File: config.mk
export PLATFORM = asap7
export DESIGN_NAME = mips150_mem_stage_flat
export DESIGN_NICKNAME = d
export VERILOG_FILES = /design/src/rtl/mips150_mem_stage_pkg.sv /design/src/rtl/mips150_mem_stage_if.sv /design/src/rtl/mips150_load_align.sv /design/src/rtl/mips150_mem_stage.sv /design/src/flat_wrapper.sv
export SDC_FILE = /design/constraint.sdc
export NUM_CORES = 1
export LEC_CHECK = 0
export BUFFER_PORTS_ARGS = -buffer_cell BUFx4_ASAP7_75t_R
export CORE_UTILIZATION = 45
export CORNER = TC
export CTS_BUF_LIST = BUFx4_ASAP7_75t_R BUFx8_ASAP7_75t_R
export DETAILED_ROUTE_END_ITERATION = 16
export PLACE_DENSITY = 0.79
export SLEW_MARGIN = 10
export SYNTH_ARGS = -nofsm -noshare
export SYNTH_HDL_FRONTEND = slang
export SYNTH_SLANG_ARGS = --single-unit
File: constraint.sdc
# times in ps, capacitances in fF
create_clock -name clk -period 350 [get_ports clk]
set_clock_uncertainty 10 [all_clocks]
set_input_delay 70 -clock clk [delete_from_list [all_inputs] [get_ports clk]]
set_output_delay 70 -clock clk [all_outputs]
set_load 5 [all_outputs]
File: src/rtl/mips150_mem_stage_pkg.sv
// Shared MIPS150 codes: MemWrite/Mask encodings driven by the decoder, mem-stage FSM states, op record.
// Latency: n/a (types and pure functions only).
// Backpressure: n/a.
//
// Contents: memwrite_e, mask_e, mem_state_e, mem_op_t, and store/alignment helper functions.
package mips150_mem_stage_pkg;

    // Decoder MemWrite field: which store, if any.
    typedef enum logic [1:0] {
        MW_NONE = 2'b00,
        MW_SB   = 2'b01,
        MW_SH   = 2'b10,
        MW_SW   = 2'b11
    } memwrite_e;

    // Decoder Mask field: load width and extension; only meaningful when MemtoReg=1.
    typedef enum logic [2:0] {
        MASK_LB  = 3'b000,
        MASK_LH  = 3'b001,
        MASK_LW  = 3'b010,
        MASK_LBU = 3'b011,
        MASK_LHU = 3'b100
    } mask_e;

    typedef enum logic [1:0] {
        ST_IDLE = 2'b00,
        ST_REQ  = 2'b01,
        ST_WAIT = 2'b10
    } mem_state_e;

    // Memory op captured at accept and held until the op retires.
    typedef struct packed {
        logic [29:0] word;      // word address bits [31:2]
        logic [1:0]  off;       // byte offset inside the word
        logic [1:0]  memwrite;
        logic [2:0]  mask;
        logic        memtoreg;
        logic        regwrite;
        logic [4:0]  rd;
        logic [31:0] wdata;
    } mem_op_t;

    // Big-endian byte enables: bit3 is lane 0 (data[31:24]).
    function automatic logic [3:0] store_we(input logic [1:0] mw, input logic [1:0] off);
        case (mw)
            MW_SB:   return 4'b1000 >> off;
            MW_SH:   return off[1] ? 4'b0011 : 4'b1100;
            MW_SW:   return 4'b1111;
            default: return 4'b0000;
        endcase
    endfunction

    // Replicate the store data across lanes so the byte enables alone select the target.
    function automatic logic [31:0] store_wdata(input logic [1:0] mw, input logic [31:0] wdata);
        case (mw)
            MW_SB:   return {4{wdata[7:0]}};
            MW_SH:   return {2{wdata[15:0]}};
            default: return wdata;
        endcase
    endfunction

    // A load is classified by its mask and takes precedence over any store code.
    // Reserved mask codes are treated as word accesses.
    function automatic logic access_misaligned(input logic [1:0] mw, input logic memtoreg,
                                               input logic [2:0] mask, input logic [1:0] off);
        if (memtoreg) begin
            case (mask)
                MASK_LB, MASK_LBU: return 1'b0;
                MASK_LH, MASK_LHU: return off[0];
                default:           return |off;
            endcase
        end
        case (mw)
            MW_SH:   return off[0];
            MW_SW:   return |off;
            default: return 1'b0;
        endcase
    endfunction

endpackage

File: src/rtl/mips150_mem_stage_if.sv
// Data-memory req/gnt/rvalid bus between the mem stage (master) and data memory (slave).
// Latency: n/a (wiring only).
// Backpressure: master holds req/addr/we/wdata until gnt; read data returns on rvalid.
//
// Signals: mem_req, mem_addr[31:0], mem_we[3:0], mem_wdata[31:0] (master out);
//          mem_gnt, mem_rvalid, mem_rdata[31:0] (slave out).
interface mips150_mem_stage_if;
    logic        mem_req;
    logic [31:0] mem_addr;
    logic [3:0]  mem_we;
    logic [31:0] mem_wdata;
    logic        mem_gnt;
    logic        mem_rvalid;
    logic [31:0] mem_rdata;

    modport master (
        output mem_req, mem_addr, mem_we, mem_wdata,
        input  mem_gnt, mem_rvalid, mem_rdata
    );

    modport slave (
        input  mem_req, mem_addr, mem_we, mem_wdata,
        output mem_gnt, mem_rvalid, mem_rdata
    );
endinterface

File: src/rtl/mips150_load_align.sv
// Load extract: picks the addressed byte/halfword from a big-endian word and extends it.
// Latency: combinational.
// Backpressure: none.
//
// Ports: mask[2:0] load type, off[1:0] byte offset, rdata[31:0] memory word, data[31:0] extended result.
module mips150_load_align
    import mips150_mem_stage_pkg::*;
(
    input  logic [2:0]  mask,
    input  logic [1:0]  off,
    input  logic [31:0] rdata,
    output logic [31:0] data
);

    logic [7:0]  byte_sel;
    logic [15:0] half_sel;

    always_comb begin
        // Lane 0 is the most significant byte.
        case (off)
            2'd0:    byte_sel = rdata[31:24];
            2'd1:    byte_sel = rdata[23:16];
            2'd2:    byte_sel = rdata[15:8];
            default: byte_sel = rdata[7:0];
        endcase
        half_sel = off[1] ? rdata[15:0] : rdata[31:16];

        case (mask)
            MASK_LB:  data = {{24{byte_sel[7]}}, byte_sel};
            MASK_LBU: data = {24'h000000, byte_sel};
            MASK_LH:  data = {{16{half_sel[15]}}, half_sel};
            MASK_LHU: data = {16'h0000, half_sel};
            default:  data = rdata;
        endcase
    end

endmodule

File: src/rtl/mips150_mem_stage.sv
// MIPS150 memory/writeback stage: stores with byte enables, aligned/extended loads, pass-through ALU ops.
// Latency: non-memory and misaligned ops 1 cycle; memory ops 1 cycle after gnt (store) or rvalid (load).
// Backpressure: in_ready drops while a memory op is outstanding; the writeback side cannot stall.
//
// Ports: clk, rst_n; in_valid/in_ready op handshake with in_alu, in_wdata, in_memwrite, in_mask,
//        in_memtoreg, in_regwrite, in_rd; mem (data-memory bus master); wb_valid/wb_we/wb_rd/wb_data
//        writeback beat; exc_misalign and exc_buserr one-cycle exception flags.
module mips150_mem_stage
    import mips150_mem_stage_pkg::*;
#(
    parameter int WAIT_TIMEOUT = 255
) (
    input  logic                       clk,
    input  logic                       rst_n,

    input  logic                       in_valid,
    output logic                       in_ready,
    input  logic [31:0]                in_alu,
    input  logic [31:0]                in_wdata,
    input  logic [1:0]                 in_memwrite,
    input  logic [2:0]                 in_mask,
    input  logic                       in_memtoreg,
    input  logic                       in_regwrite,
    input  logic [4:0]                 in_rd,

    mips150_mem_stage_if.master        mem,

    output logic                       wb_valid,
    output logic                       wb_we,
    output logic [4:0]                 wb_rd,
    output logic [31:0]                wb_data,
    output logic                       exc_misalign,
    output logic                       exc_buserr
);

    localparam int                 CNT_W      = (WAIT_TIMEOUT > 1) ? $clog2(WAIT_TIMEOUT + 1) : 1;
    localparam bit                 TIMEOUT_EN = (WAIT_TIMEOUT != 0);
    // The counter is 0 in the first REQ cycle, so the last allowed cycle holds WAIT_TIMEOUT-1.
    localparam logic [CNT_W-1:0]   CNT_LAST   = CNT_W'((WAIT_TIMEOUT > 0) ? (WAIT_TIMEOUT - 1) : 0);

    mem_state_e        state_q, state_d;
    mem_op_t           op_q, op_d;
    logic [CNT_W-1:0]  cnt_q, cnt_d;
    logic              wb_valid_q, wb_valid_d;
    logic              wb_we_q, wb_we_d;
    logic [4:0]        wb_rd_q, wb_rd_d;
    logic [31:0]       wb_data_q, wb_data_d;
    logic              exc_misalign_q, exc_misalign_d;
    logic              exc_buserr_q, exc_buserr_d;

    logic              accept;
    logic              in_is_mem;
    logic              in_misalign;
    logic              op_done;
    logic              timeout_hit;
    logic              store_active;
    logic [31:0]       load_data;

    assign in_ready    = (state_q == ST_IDLE);
    assign accept      = in_valid & in_ready;
    assign in_is_mem   = in_memtoreg | (in_memwrite != MW_NONE);
    assign in_misalign = access_misaligned(in_memwrite, in_memtoreg, in_mask, in_alu[1:0]);
    assign timeout_hit = TIMEOUT_EN && (cnt_q == CNT_LAST);

    // A store retires on gnt; a load retires on rvalid, which may coincide with gnt.
    always_comb begin
        op_done = 1'b0;
        case (state_q)
            ST_REQ:  op_done = mem.mem_gnt & (~op_q.memtoreg | mem.mem_rvalid);
            ST_WAIT: op_done = mem.mem_rvalid;
            default: op_done = 1'b0;
        endcase
    end

    // Bus fields come straight from the latched op, so they stay stable until gnt.
    assign store_active  = mem.mem_req & ~op_q.memtoreg;
    assign mem.mem_req   = (state_q == ST_REQ);
    assign mem.mem_addr  = mem.mem_req ? {op_q.word, 2'b00} : 32'h0;
    assign mem.mem_we    = store_active ? store_we(op_q.memwrite, op_q.off) : 4'b0000;
    assign mem.mem_wdata = store_active ? store_wdata(op_q.memwrite, op_q.wdata) : 32'h0;

    mips150_load_align u_load_align (
        .mask  (op_q.mask),
        .off   (op_q.off),
        .rdata (mem.mem_rdata),
        .data  (load_data)
    );

    always_comb begin
        state_d        = state_q;
        op_d           = op_q;
        cnt_d          = cnt_q;
        wb_valid_d     = 1'b0;
        wb_we_d        = 1'b0;
        wb_rd_d        = wb_rd_q;
        wb_data_d      = wb_data_q;
        exc_misalign_d = 1'b0;
        exc_buserr_d   = 1'b0;

        case (state_q)
            ST_IDLE: begin
                if (accept) begin
                    if (!in_is_mem) begin
                        wb_valid_d = 1'b1;
                        wb_we_d    = in_regwrite;
                        wb_rd_d    = in_rd;
                        wb_data_d  = in_alu;
                    end else if (in_misalign) begin
                        wb_valid_d     = 1'b1;
                        wb_rd_d        = in_rd;
                        wb_data_d      = 32'h0;
                        exc_misalign_d = 1'b1;
                    end else begin
                        op_d = '{word:     in_alu[31:2],
                                 off:      in_alu[1:0],
                                 memwrite: in_memwrite,
                                 mask:     in_mask,
                                 memtoreg: in_memtoreg,
                                 regwrite: in_regwrite,
                                 rd:       in_rd,
                                 wdata:    in_wdata};
                        cnt_d   = '0;
                        state_d = ST_REQ;
                    end
                end
            end

            ST_REQ, ST_WAIT: begin
                if (op_done) begin
                    wb_valid_d = 1'b1;
                    wb_rd_d    = op_q.rd;
                    if (op_q.memtoreg) begin
                        wb_we_d   = op_q.regwrite;
                        wb_data_d = load_data;
                    end else begin
                        wb_data_d = 32'h0;
                    end
                    state_d = ST_IDLE;
                end else if (timeout_hit) begin
                    // Completion wins over a timeout landing in the same cycle.
                    wb_valid_d   = 1'b1;
                    wb_rd_d      = op_q.rd;
                    wb_data_d    = 32'h0;
                    exc_buserr_d = 1'b1;
                    state_d      = ST_IDLE;
                end else begin
                    cnt_d = cnt_q + 1'b1;
                    if (state_q == ST_REQ && mem.mem_gnt) begin
                        state_d = ST_WAIT;
                    end
                end
            end

            default: state_d = ST_IDLE;
        endcase
    end

    always_ff @(posedge clk or negedge rst_n) begin
        if (!rst_n) begin
            state_q        <= ST_IDLE;
            op_q           <= '0;
            cnt_q          <= '0;
            wb_valid_q     <= 1'b0;
            wb_we_q        <= 1'b0;
            wb_rd_q        <= 5'd0;
            wb_data_q      <= 32'h0;
            exc_misalign_q <= 1'b0;
            exc_buserr_q   <= 1'b0;
        end else begin
            state_q        <= state_d;
            op_q           <= op_d;
            cnt_q          <= cnt_d;
            wb_valid_q     <= wb_valid_d;
            wb_we_q        <= wb_we_d;
            wb_rd_q        <= wb_rd_d;
            wb_data_q      <= wb_data_d;
            exc_misalign_q <= exc_misalign_d;
            exc_buserr_q   <= exc_buserr_d;
        end
    end

    assign wb_valid     = wb_valid_q;
    assign wb_we        = wb_we_q;
    assign wb_rd        = wb_rd_q;
    assign wb_data      = wb_data_q;
    assign exc_misalign = exc_misalign_q;
    assign exc_buserr   = exc_buserr_q;

endmodule
File: src/flat_wrapper.sv
// flat-port wrapper written by rule: the top's interface ports become plain ports
module mips150_mem_stage_flat import mips150_mem_stage_pkg::*;
#(
    parameter int WAIT_TIMEOUT = 255
)
  (clk, rst_n, in_valid, in_ready, in_alu, in_wdata, in_memwrite, in_mask, in_memtoreg, in_regwrite, in_rd, wb_valid, wb_we, wb_rd, wb_data, exc_misalign, exc_buserr, mem_mem_req, mem_mem_addr, mem_mem_we, mem_mem_wdata, mem_mem_gnt, mem_mem_rvalid, mem_mem_rdata);
  mips150_mem_stage_if mem_i ();
  input  logic clk;
  input  logic rst_n;
  input  logic in_valid;
  output logic in_ready;
  input  logic [31:0] in_alu;
  input  logic [31:0] in_wdata;
  input  logic [1:0] in_memwrite;
  input  logic [2:0] in_mask;
  input  logic in_memtoreg;
  input  logic in_regwrite;
  input  logic [4:0] in_rd;
  output logic wb_valid;
  output logic wb_we;
  output logic [4:0] wb_rd;
  output logic [31:0] wb_data;
  output logic exc_misalign;
  output logic exc_buserr;
  output wire logic [$bits(mem_i.mem_req)-1:0] mem_mem_req;
  output wire logic [$bits(mem_i.mem_addr)-1:0] mem_mem_addr;
  output wire logic [$bits(mem_i.mem_we)-1:0] mem_mem_we;
  output wire logic [$bits(mem_i.mem_wdata)-1:0] mem_mem_wdata;
  input wire logic [$bits(mem_i.mem_gnt)-1:0] mem_mem_gnt;
  input wire logic [$bits(mem_i.mem_rvalid)-1:0] mem_mem_rvalid;
  input wire logic [$bits(mem_i.mem_rdata)-1:0] mem_mem_rdata;
  assign mem_mem_req = mem_i.mem_req;
  assign mem_mem_addr = mem_i.mem_addr;
  assign mem_mem_we = mem_i.mem_we;
  assign mem_mem_wdata = mem_i.mem_wdata;
  assign mem_i.mem_gnt = mem_mem_gnt;
  assign mem_i.mem_rvalid = mem_mem_rvalid;
  assign mem_i.mem_rdata = mem_mem_rdata;
  mips150_mem_stage #(.WAIT_TIMEOUT(WAIT_TIMEOUT)) u_core (.clk(clk), .rst_n(rst_n), .in_valid(in_valid), .in_ready(in_ready), .in_alu(in_alu), .in_wdata(in_wdata), .in_memwrite(in_memwrite), .in_mask(in_mask), .in_memtoreg(in_memtoreg), .in_regwrite(in_regwrite), .in_rd(in_rd), .mem(mem_i), .wb_valid(wb_valid), .wb_we(wb_we), .wb_rd(wb_rd), .wb_data(wb_data), .exc_misalign(exc_misalign), .exc_buserr(exc_buserr));
endmodule
==> impl_metrics.yaml, run 1 <==
sta:
  period_share_pct: 111
  tightest_slew_ps: 183
  hold_violations: 0
  rsz0062_at_grt: "yes"
  maxSlewViolCount: 0
  hold_ws_ps: 4.54
  finalWorstSetupSlack_ps: -37.0
  finalCriticalPeriod_ps: 387
  slew_headroom_pct: 42.7
  setup-tns-final_ps: -1142
  timing.fmax_mhz: 2580
  setup_viol: 58
cts:
  numCtsBuffers: 17
  tritoncts: "built"
  cts_buffer_depth: 2
  htree_levels: 4
  clock_latency_ps: 79
  clk_pin_slew_ps: 18
  numClockSinks: 127
  ctsRootBufferMaster: "BUFx4"
placement:
  numPortBuffers: 221
  place_hpwl_um: 2100
  gp_congestion: 0.581
  dpl.cell_count: 1204
  pre_cts_slack_ps: 0.0693
  postPlaceCellArea_sq_um: 137
power_and_ir_drop:
  total_power_mw: 2.95
  leakage_nw: 125
  p_per_area_nw_per_um2: 19800
  ir_drop_v: 0.00647
worst_setup_path:
  r2r_end: "u_core.wb_data[2]"
  r2r_slack_ps: 7
  reg2regPathDepth: 8
  rr_startpoint: "u_core.state_q[1]"
  cp.arrival_ps: 307
  cp_max_fo: 8
  critical_path_class: "flop to output port"
  end_kind: "output port"
  cp-start-kind: "flop"
  cp_data_required_time_ps: 270
global_routing:
  grt_max_degree: 57
  first_global_vias: 8212
  grt_first_pass_wirelength_um: 4410
  grt_usage_pct: 11.5
  grt_overflow: 0
min_path:
  hp-class: "input pin to async pin"
cells_and_area:
  num-nets-final: 1246
  stdcell_area_sq_um: 149
  instances_no_fill: 1258
  diodes: 0
  postLayoutCoreUtil_pct: 64.6
  syn2layout_area_growth_pct: 40.7
  drive_above_1_share_pct: 44.4
routing:
  first_pass_iters: 4
  via_count: 8998
  drc: 0
  vias_per_cell: 7.15
  drt_iter0_drc: 320
  wire_per_inst_um: 2.30
  antenna_left: 0
  routed_wl_um: 2890
logic_synthesis:
  synthDominantCellAreaShare_pct: 45.4
  synth_cell_types: 37
  synthTopCellsByArea: "DFFASRHQNx1 (45%), AO21x1 (11%), NOR2x1 (8.2%), OA21x2 (5.6%), AO221x1 (4.4%)"
  synth_top_area_cell: "DFFASRHQNx1"
  synth_seq_cells: 127
  yosysWarningCount: 1
  synthesis.area_sq_um: 106
  synthCells: 763
  postSynthAreaPerCell_sq_um: 0.139
  ys_seq_area_share_pct: 45.4
floorplanning:
  die-height_um: 17.4
  die_w_um: 17.4
  dieArea_sq_um: 301
  core-area_sq_um: 231
  start_util_pct: 45.9
  row_count: 56
  io_pins: 224
status:
  status: "finished, violations left"
  violations: "setup timing"
run:
  cap_viol_max_count: 0
-- power breakdown --
group,total [mW],switching [mW],internal [mW]
Combinational,1.72,0.870,0.849
Sequential,0.844,0.161,0.683
Clock,0.387,0.196,0.190
Total,2.95,1.23,1.72
-- area by class of cell --
class	instances	area (sq um)
clock buffers	18	3.08
fillers	1150	81.8
well taps	112	3.27
flip-flops and latches	127	48.1
tie cells	129	5.64
multi-input cells	512	52.5
clock inverters	14	1.56
repair buffers	278	31.9
inverters	68	3.12
-- per-layer routing --
| metal | wire length [um] | track usage [%] |
|---|---|---|
| M2 | 936 | 25.2 |
| M3 | 1390 | 22.8 |
| M4 | 461 | 5.41 |
| M5 | 107 | 3.19 |
| M6 | 0 | 0 |
| M7 | 0 | 0 |
-- Yosys cell counts (all sizes together) --
| cell type | number |
|---|---|
| AND2 | 48 |
| AND3 | 13 |
| AND4 | 3 |
| AND5 | 2 |
| AO21 | 131 |
| AO211 | 1 |
| AO221 | 32 |
| AO32 | 9 |
| AOI21 | 9 |
| AOI221 | 1 |
| BUF | 56 |
| DFFASRHQN | 127 |
| INV | 68 |
| NAND2 | 34 |
| NOR2 | 101 |
| NOR3 | 1 |
| OA21 | 58 |
| OA211 | 25 |
| OA22 | 8 |
| OAI21 | 9 |
| OR2 | 8 |
| OR3 | 12 |
| OR4 | 1 |
| TIEHI | 1 |
| TIELO | 1 |
| XNOR2 | 2 |
| XOR2 | 2 |
-- worst max-delay path by stage --
| stage | start | to | slack [ps] | cells after the start |
|---|---|---|---|---|
| after floorplan | u_core.op_q[43] | mem_mem_wdata[22] | 12 | 6 |
| after global placement | u_core.op_q[42] | mem_mem_wdata[30] | 7 | 7 |
| after detailed placement | in_mask[2] | u_core.wb_rd[0] | 0.07 | 9 |
| after CTS | u_core.state_q[1] | mem_mem_wdata[11] | -35 | 5 |
| after global routing | u_core.op_q[43] | mem_mem_wdata[24] | -50 | 8 |
| final | u_core.op_q[43] | mem_mem_wdata[24] | -37 | 8 |
-- flip-flops by register name (all words and copies together) (netlist names) --
| signal | count |
|---|---|
| u_core.op_q | 76 |
| u_core.exc_buserr | 1 |
| u_core.wb_rd | 5 |
| u_core.exc_misalign | 1 |
| u_core.wb_we | 1 |
| u_core.cnt_q | 8 |
| u_core.wb_data | 32 |
| u_core.state_q | 2 |
| u_core.wb_valid | 1 |
-- critical path, stage by stage (launching register included) --
cell	delay, ps
DFFASRHQNx1	67
BUFx3	28
INVx3	10
NAND2x2	11
BUFx6f	22
NAND2x2	21
OA21x2	28
NOR2x1	12
BUFx6f	25
-- cell usage in the layout, fill, tap and decap left out, drive strengths merged --
cell type,netlist,routed
AND4,3,3
DFFASRHQN,127,127
XOR2,2,2
TIELO,1,2
AOI21,9,9
OA21,58,58
AND5,2,2
AND2,48,49
OR3,12,13
NOR2,101,101
OR4,1,1
OR2,8,8
AO221,32,32
OA22,8,8
XNOR2,2,2
TIEHI,1,127
NAND2,34,34
AO32,9,9
AO21,131,131
OAI21,9,9
NOR3,1,1
AND3,13,13
AOI221,1,1
INV,68,81
OA211,25,25
AO211,1,1
BUF,56,296
CKINVDC,0,1
-- timing repair --
action / 4_1_cts / 5_1_grt
cloned: 9 / 1
hold endpoints to repair: 0 / 3
pin swaps: 8 / 4
endpoints found under the setup margin: 66 / 67
hold buffers: 0 / 1
setup buffers: 10 / 5
gates resized for setup: 159 / 16
-- cell families (layout without fill, tap and decap cells) --
group                     Yosys count  after routing  share of synthesized area [%]
AOI/OAI and AO/OA                 283            283                           28.0
xor gates and xnor gates            4              4                          0.618
buffers and inverters             124            378                           7.19
DFF                               127            127                           45.4
other                               2            129                         0.0825
and+or+nand+nor                   223            225                           18.7
No activity file was read; power rests on OpenSTA's default activity.
==> run 2: changes to the inputs <==
--- a/config.mk
+++ b/config.mk
@@ -6,6 +6,7 @@
 export NUM_CORES = 1
 export LEC_CHECK = 0
 export BUFFER_PORTS_ARGS = -buffer_cell BUFx4_ASAP7_75t_R
+export CORE_ASPECT_RATIO = 1.25
 export CORE_UTILIZATION = 45
 export CORNER = TC
 export CTS_BUF_LIST = BUFx4_ASAP7_75t_R BUFx8_ASAP7_75t_R
==> run 2 against run 1 <==
Net effect:
- final cell count is 1.2% higher
- non-clock buffer count is 1 higher
- first-iteration DRC count is 18% lower
- core utilization is 0.35 points higher
- critical path depth is 1 lower
- the flow still finishes with violations (setup timing)
- critical path type unchanged
- wire length is 2.5% higher
- fmax is 0.31% higher
==> impl_metrics.yaml, run 2 (same netlist as run 1, synthesis figures left out) <==
sta:
  maxSlewViolCount: 0
  timing.fmax_mhz: 2590
  finalCriticalPeriod_ps: 386
  finalWorstSetupSlack_ps: -35.8
  setup-tns-final_ps: -954
  tightest_slew_ps: 131
  setup_viol: 45
  hold_violations: 0
  rsz0062_at_grt: "yes"
  hold_ws_ps: 6.94
  period_share_pct: 110
  slew_headroom_pct: 59.1
cells_and_area:
  multi_input_area_sq_um: 53.1
  final_cell_mix: "BUFx4 (157), AO21x1 (129), DFFASRHQNx1 (127), TIEHIx1 (127), BUFx6f (88)"
  top_register: "u_core.op_q"
  diodes: 0
  seq_area_sq_um: 48.1
  num-nets-final: 1247
  final.fill_count: 1134
  syn2layout_area_growth_pct: 42.3
  final_common_cell: "BUFx4"
  largest_reg_flops: 76
  drive_above_1_share_pct: 44.3
min_path:
  hp-class: "input pin to flop"
  hp-start: "in_wdata[18]"
  hold_end: "u_core.op_q[18]"
  holdPathStages: 2
global_routing:
  grt_overflow: 0
  first_global_vias: 8188
  grt_max_degree: 46
  grt_usage_pct: 11.8
  grt_first_pass_wirelength_um: 4430
floorplanning:
  row_count: 63
  die_w_um: 15.7
  core-area_sq_um: 232
  start_util_pct: 45.6
  die-height_um: 19.2
  dieArea_sq_um: 302
  io_pins: 224
cts:
  cts_buffer_depth: 2
  htree_levels: 4
  ctsRootBufferMaster: "BUFx4"
  numCtsBuffers: 17
  clk_pin_slew_ps: 18
  numClockSinks: 127
  tritoncts: "built"
  clock_latency_ps: 79
power_and_ir_drop:
  p_per_area_nw_per_um2: 19700
  leakage_nw: 128
  ir_drop_v: 0.00710
routing:
  drt_iter0_drc: 262
  antenna_left: 0
  routed_wl_um: 2960
  drc: 0
  first_pass_iters: 4
  wire_per_inst_um: 2.33
  via_count: 8942
  vias_per_cell: 7.02
worst_setup_path:
  r2r_slack_ps: -0.2
  critical_path_class: "flop to output port"
  rr_startpoint: "u_core.state_q[1]"
  reg2regPathDepth: 8
  cp-start-kind: "flop"
  cp_data_required_time_ps: 270
  cp.arrival_ps: 306
  end_kind: "output port"
  r2r_end: "u_core.wb_data[26]"
  cp_max_fo: 8
status:
  status: "finished, violations left"
  violations: "setup timing"
placement:
  numPortBuffers: 221
  gp_congestion: 0.564
  pre_cts_slack_ps: 1.14
  place_hpwl_um: 2130
run:
  cap_viol_max_count: 0
[run 2: cell count changes in the layout (fill, tap and decap cells not counted), moves of 2 or more]
| cell | delta |
|---|---|
| AND3x2 | -2 |
| BUFx4f | -3 |
| INVx5 | +3 |
| BUFx4 | -14 |
| BUFx12f | +3 |
| BUFx6f | +16 |
| INVx1 | +2 |
| INVx4 | -2 |
| AND2x4 | +9 |
| AND2x2 | -9 |
| INVx6 | -4 |
[run 2: final cells by class]
class	count	area share, %
Clock buffer	18	1.99
Timing Repair Buffer	279	22.0
Tie cell	129	3.74
Clock inverter	14	0.753
Sequential cell	127	31.9
Multi-Input combinational cell	512	35.2
Tap cell	126	2.43
Inverter	68	2.04
[run 2: report_power, final]
| group | internal (mW) | switching, mW |
|---|---|---|
| logic | 0.879 | 0.883 |
| clock network | 0.181 | 0.182 |
| registers | 0.684 | 0.167 |
[run 2: repair_timing]
item                       in CTS  in global routing
hold endpoints to repair        0                 11
pin swaps                      10                  6
setup buffers                  15                  7
resized for setup             205                 19
cloned                         10                  0
setup endpoints to repair      66                 86
hold buffers                    0                  1
[run 2: critical path, stage by stage (launching register included)]
cell and delay (ps):
DFFASRHQNx1 76, INVx2 19, NAND2x2 18, BUFx6f 24
OA22x2 27, OA21x2 24, NOR2x1 12, BUFx6f 24
[run 2: how the worst max path moves through the flow]
stage / from / to / slack, ps / depth (start not counted)
2_1_floorplan: u_core.op_q[43] / mem_mem_wdata[22] / 12 / 6
3_3_place_gp: in_mask[1] / u_core.wb_rd[0] / 5 / 9
3_5_place_dp: in_mask[1] / u_core.wb_rd[2] / 1 / 9
4_1_cts: u_core.op_q[43] / mem_mem_wdata[25] / -36 / 7
5_1_grt: u_core.op_q[43] / mem_mem_wdata[25] / -46 / 7
6_report: u_core.op_q[43] / mem_mem_wdata[27] / -36 / 7
[run 2: layer usage]
| layer | routed length [um] | up-vias | GRT usage (%) |
|---|---|---|---|
| M1 | - | 3229 | - |
| M2 | 910 | 4845 | 24.2 |
| M3 | 1490 | 756 | 24.4 |
| M4 | 436 | 112 | 5.58 |
| M5 | 123 | 0 | 3.74 |
| M6 | 0 | 0 | 0 |
| M7 | 0 | - | 0 |
[run 2: per-stage QoR]
stage	util, %	cells	power (mW)	instance area [sq um]
finish	65.0	1273	2.97	151
global route	65.0	1273	3.06	151
CTS	64.5	1269	2.95	150
detailed placement	58.9	1212	2.38	137
global placement	58.9	1212	2.37	137
floorplan	-	890	1.99	112
==> run 3: changes to the inputs <==
--- a/config.mk
+++ b/config.mk
@@ -5,13 +5,15 @@
 export SDC_FILE = /design/constraint.sdc
 export NUM_CORES = 1
 export LEC_CHECK = 0
+export ABC_AREA = 1
 export BUFFER_PORTS_ARGS = -buffer_cell BUFx4_ASAP7_75t_R
 export CORE_ASPECT_RATIO = 1.25
 export CORE_UTILIZATION = 45
 export CORNER = TC
 export CTS_BUF_LIST = BUFx4_ASAP7_75t_R BUFx8_ASAP7_75t_R
 export DETAILED_ROUTE_END_ITERATION = 16
-export PLACE_DENSITY = 0.79
+export PLACE_DENSITY = 0.77
+export SETUP_SLACK_MARGIN = 10.0
 export SLEW_MARGIN = 10
 export SYNTH_ARGS = -nofsm -noshare
 export SYNTH_HDL_FRONTEND = slang
==> run 3 against run 2 <==
Net effect:
- the flow still finishes with violations (setup timing)
- fmax grew 2.9%
- combinational power up 34%
- die area up 18%
- global-route usage is 0.61 points lower
- sequential cell count stayed put
- worst setup slack better by 11 ps
- critical path type unchanged
- largest cell class unchanged
==> impl_metrics.yaml, run 3 <==
worst_setup_path:
  reg2regPathDepth: 12
  cp.arrival_ps: 295
  critical_path.max_stage_delay_ps: 70
  path_buf_inv: 3
  cp_max_fo: 8
  crit_chain: "INVx2 > NOR2x2 > BUFx12f > NAND2x2 > OA21x2 > AOI21x1 > BUFx6f"
  rr_startpoint: "u_core.state_q[0]"
  r2r_slack_ps: 6
  r2r_end: "u_core.wb_data[27]"
  end_kind: "output port"
  slowest_stage: "DFFASRHQNx1"
  cp_top_family: "flip-flops"
  critical_path_class: "flop to output port"
  cp_data_required_time_ps: 270
  crit_start: "u_core.op_q[43]"
  cp-start-kind: "flop"
cells_and_area:
  drive_above_1_share_pct: 34.5
  final.fill_count: 1405
  syn2layout_area_growth_pct: 41.5
  postLayoutCoreUtil_pct: 64.7
  largest_reg_flops: 76
  final_cell_mix: "OAI21x1 (159), BUFx4 (158), NAND2x1 (132)"
  top_register: "u_core.op_q"
  diodes: 0
  stdcell_area_sq_um: 182
  final_common_cell: "OAI21x1"
  num-nets-final: 1494
logic_synthesis:
  ys.flop_type: "DFFASRHQNx1"
  yosysWarningCount: 1
  synth_cell_types: 26
  synth_top_area_cell: "DFFASRHQNx1"
  postSynthAreaPerCell_sq_um: 0.133
  synth_seq_cells: 127
  async_reset_ff_share_pct: 100
  synth.most_common_cell: "NAND2x1"
  synthCells: 966
  synthTopCellsByArea: "DFFASRHQNx1 (38%), OAI21x1 (14%), NAND2x1 (12%), NOR2x1 (9.1%), AOI21x1 (6.9%)"
  ys_seq_area_share_pct: 37.5
  synthDominantCellAreaShare_pct: 37.5
  synth_common_cells: "NAND2x1 (172), OAI21x1 (159), NOR2x1 (134), DFFASRHQNx1 (127), INVx1 (82)"
  synthesis.area_sq_um: 128
power_and_ir_drop:
  total_power_mw: 3.56
  leakage_nw: 161
  ir_drop_v: 0.00604
  p_per_area_nw_per_um2: 19600
sta:
  hold_ws_ps: 7.41
  hold_violations: 0
  period_share_pct: 107
  timing.fmax_mhz: 2670
  finalCriticalPeriod_ps: 375
  finalWorstSetupSlack_ps: -25.0
  rsz0062_at_grt: "yes"
  tightest_slew_ps: 206
  maxSlewViolCount: 0
  slew_headroom_pct: 35.8
  setup_viol: 64
routing:
  routed_wl_um: 3350
  drt_iter0_drc: 226
  dr.max_layer_used: "M5"
  antenna_left: 0
  drc: 0
  vias_per_cell: 6.72
  wire_per_inst_um: 2.19
  wl_m4_um: 293
  first_pass_iters: 4
  wl_m2_um: 1080
  via_count: 10289
  m3_length_um: 1820
run:
  cap_viol_max_count: 0
status:
  status: "finished, violations left"
  violations: "setup timing"
global_routing:
  grt_usage_pct: 11.2
  first_global_vias: 9482
  grt_max_degree: 77
  grt_overflow: 0
  grt_first_pass_wirelength_um: 5040
placement:
  postPlaceCellArea_sq_um: 161
  gp_congestion: 0.581
  numPortBuffers: 221
  place_hpwl_um: 2520
cts:
  numClockSinks: 127
  clock_latency_ps: 80
  clk_pin_slew_ps: 18
  numCtsBuffers: 17
  tritoncts: "built"
  ctsRootBufferMaster: "BUFx4"
  htree_levels: 4
  cts_buffer_depth: 2
floorplanning:
  core-area_sq_um: 281
  dieArea_sq_um: 357
  start_util_pct: 45.7
  die_w_um: 17.1
  io_pins: 224
  row_count: 69
  die-height_um: 20.9
min_path:
  hp-class: "input pin to flop"
  hold_end: "u_core.op_q[19]"
  hp-start: "in_wdata[19]"
  holdPathStages: 3
## run 3: cell types whose count changed after synthesis, moves of 17 or more
cell and change:
AND2x2 -42, AND3x1 +31, AO21x1 -103, AO221x1 -32
AOI21x1 +67, INVx1 +17, NAND2x1 +139, NAND3x1 +35
NOR2x1 +34, OA211x2 -25, OA21x2 -46, OAI21x1 +150
## run 3: final cells by class
type	instances	area (sq um)	area share, %
repair inverters	1	0.0583	0.0321
well taps	138	4.02	2.22
clock buffers	20	3.43	1.89
tie cells	129	5.64	3.11
clock inverters	11	1.02	0.562
repair buffers	327	39.5	21.7
flip-flops and latches	127	48.1	26.5
multi-input cells	691	75.7	41.7
inverters	87	4.08	2.25
## run 3: cell families after synthesis
| logic type | count (synthesis) | share of synthesized area [%] |
|---|---|---|
| simple gates | 412 | 30.4 |
| compound gates | 276 | 24.4 |
| buf+inv | 146 | 7.26 |
| flops | 127 | 37.5 |
| xor+xnor | 3 | 0.375 |
| other cells | 2 | 0.0681 |
## run 3: worst max path at each step
| stage | end | depth (start not counted) |
|---|---|---|
| 2_1_floorplan | mem_mem_wdata[22] | 7 |
| 5_1_grt | mem_mem_wdata[30] | 7 |
| 6_report | mem_mem_wdata[30] | 7 |
| 4_1_cts | mem_mem_wdata[16] | 6 |
| 3_3_place_gp | u_core.op_q[40] | 8 |
| 3_5_place_dp | u_core.wb_rd[2] | 8 |
## run 3: what timing repair did
item	4_1_cts	5_1_grt
gates resized for setup	210	83
gates cloned	6	9
endpoints found under the setup margin	67	142
hold endpoints to repair	7	0
setup buffers	15	25
pin swaps	2	21
hold buffers	2	0
## run 3: power by group
part	internal (mW)	leakage, nW	switching (mW)	total [mW]
Sequential	0.658	20.7	0.166	0.824
Clock	0.204	5.88	0.185	0.389
Combinational	0.977	134	1.37	2.35
Total	1.84	161	1.73	3.56
## run 3: tightest hold or removal path, delay by kind of cell
kind / cells / cell delay, ps
AOI/OAI and AO/OA: 1 / 8
buffers and inverters: 1 / 22
and+or+nand+nor: 1 / 12
## run 3: metal layers
metal	GRT usage [%]	vias up
M5	3.54	0
M1	-	3836
M6	0	0
M2	22.9	5651
M3	24.8	645
M4	3.05	157
M7	0	-
## run 3: per-stage QoR
step / TNS, ps / setup WS [ps] / cells
floorplan: 0 / 12.1 / 1093
global placement: 0 / 22.3 / 1445
detailed placement: 0 / 16.2 / 1445
CTS: -627 / -26.7 / 1499
global route: -1558 / -36.8 / 1531
finish: -650 / -25.0 / 1531
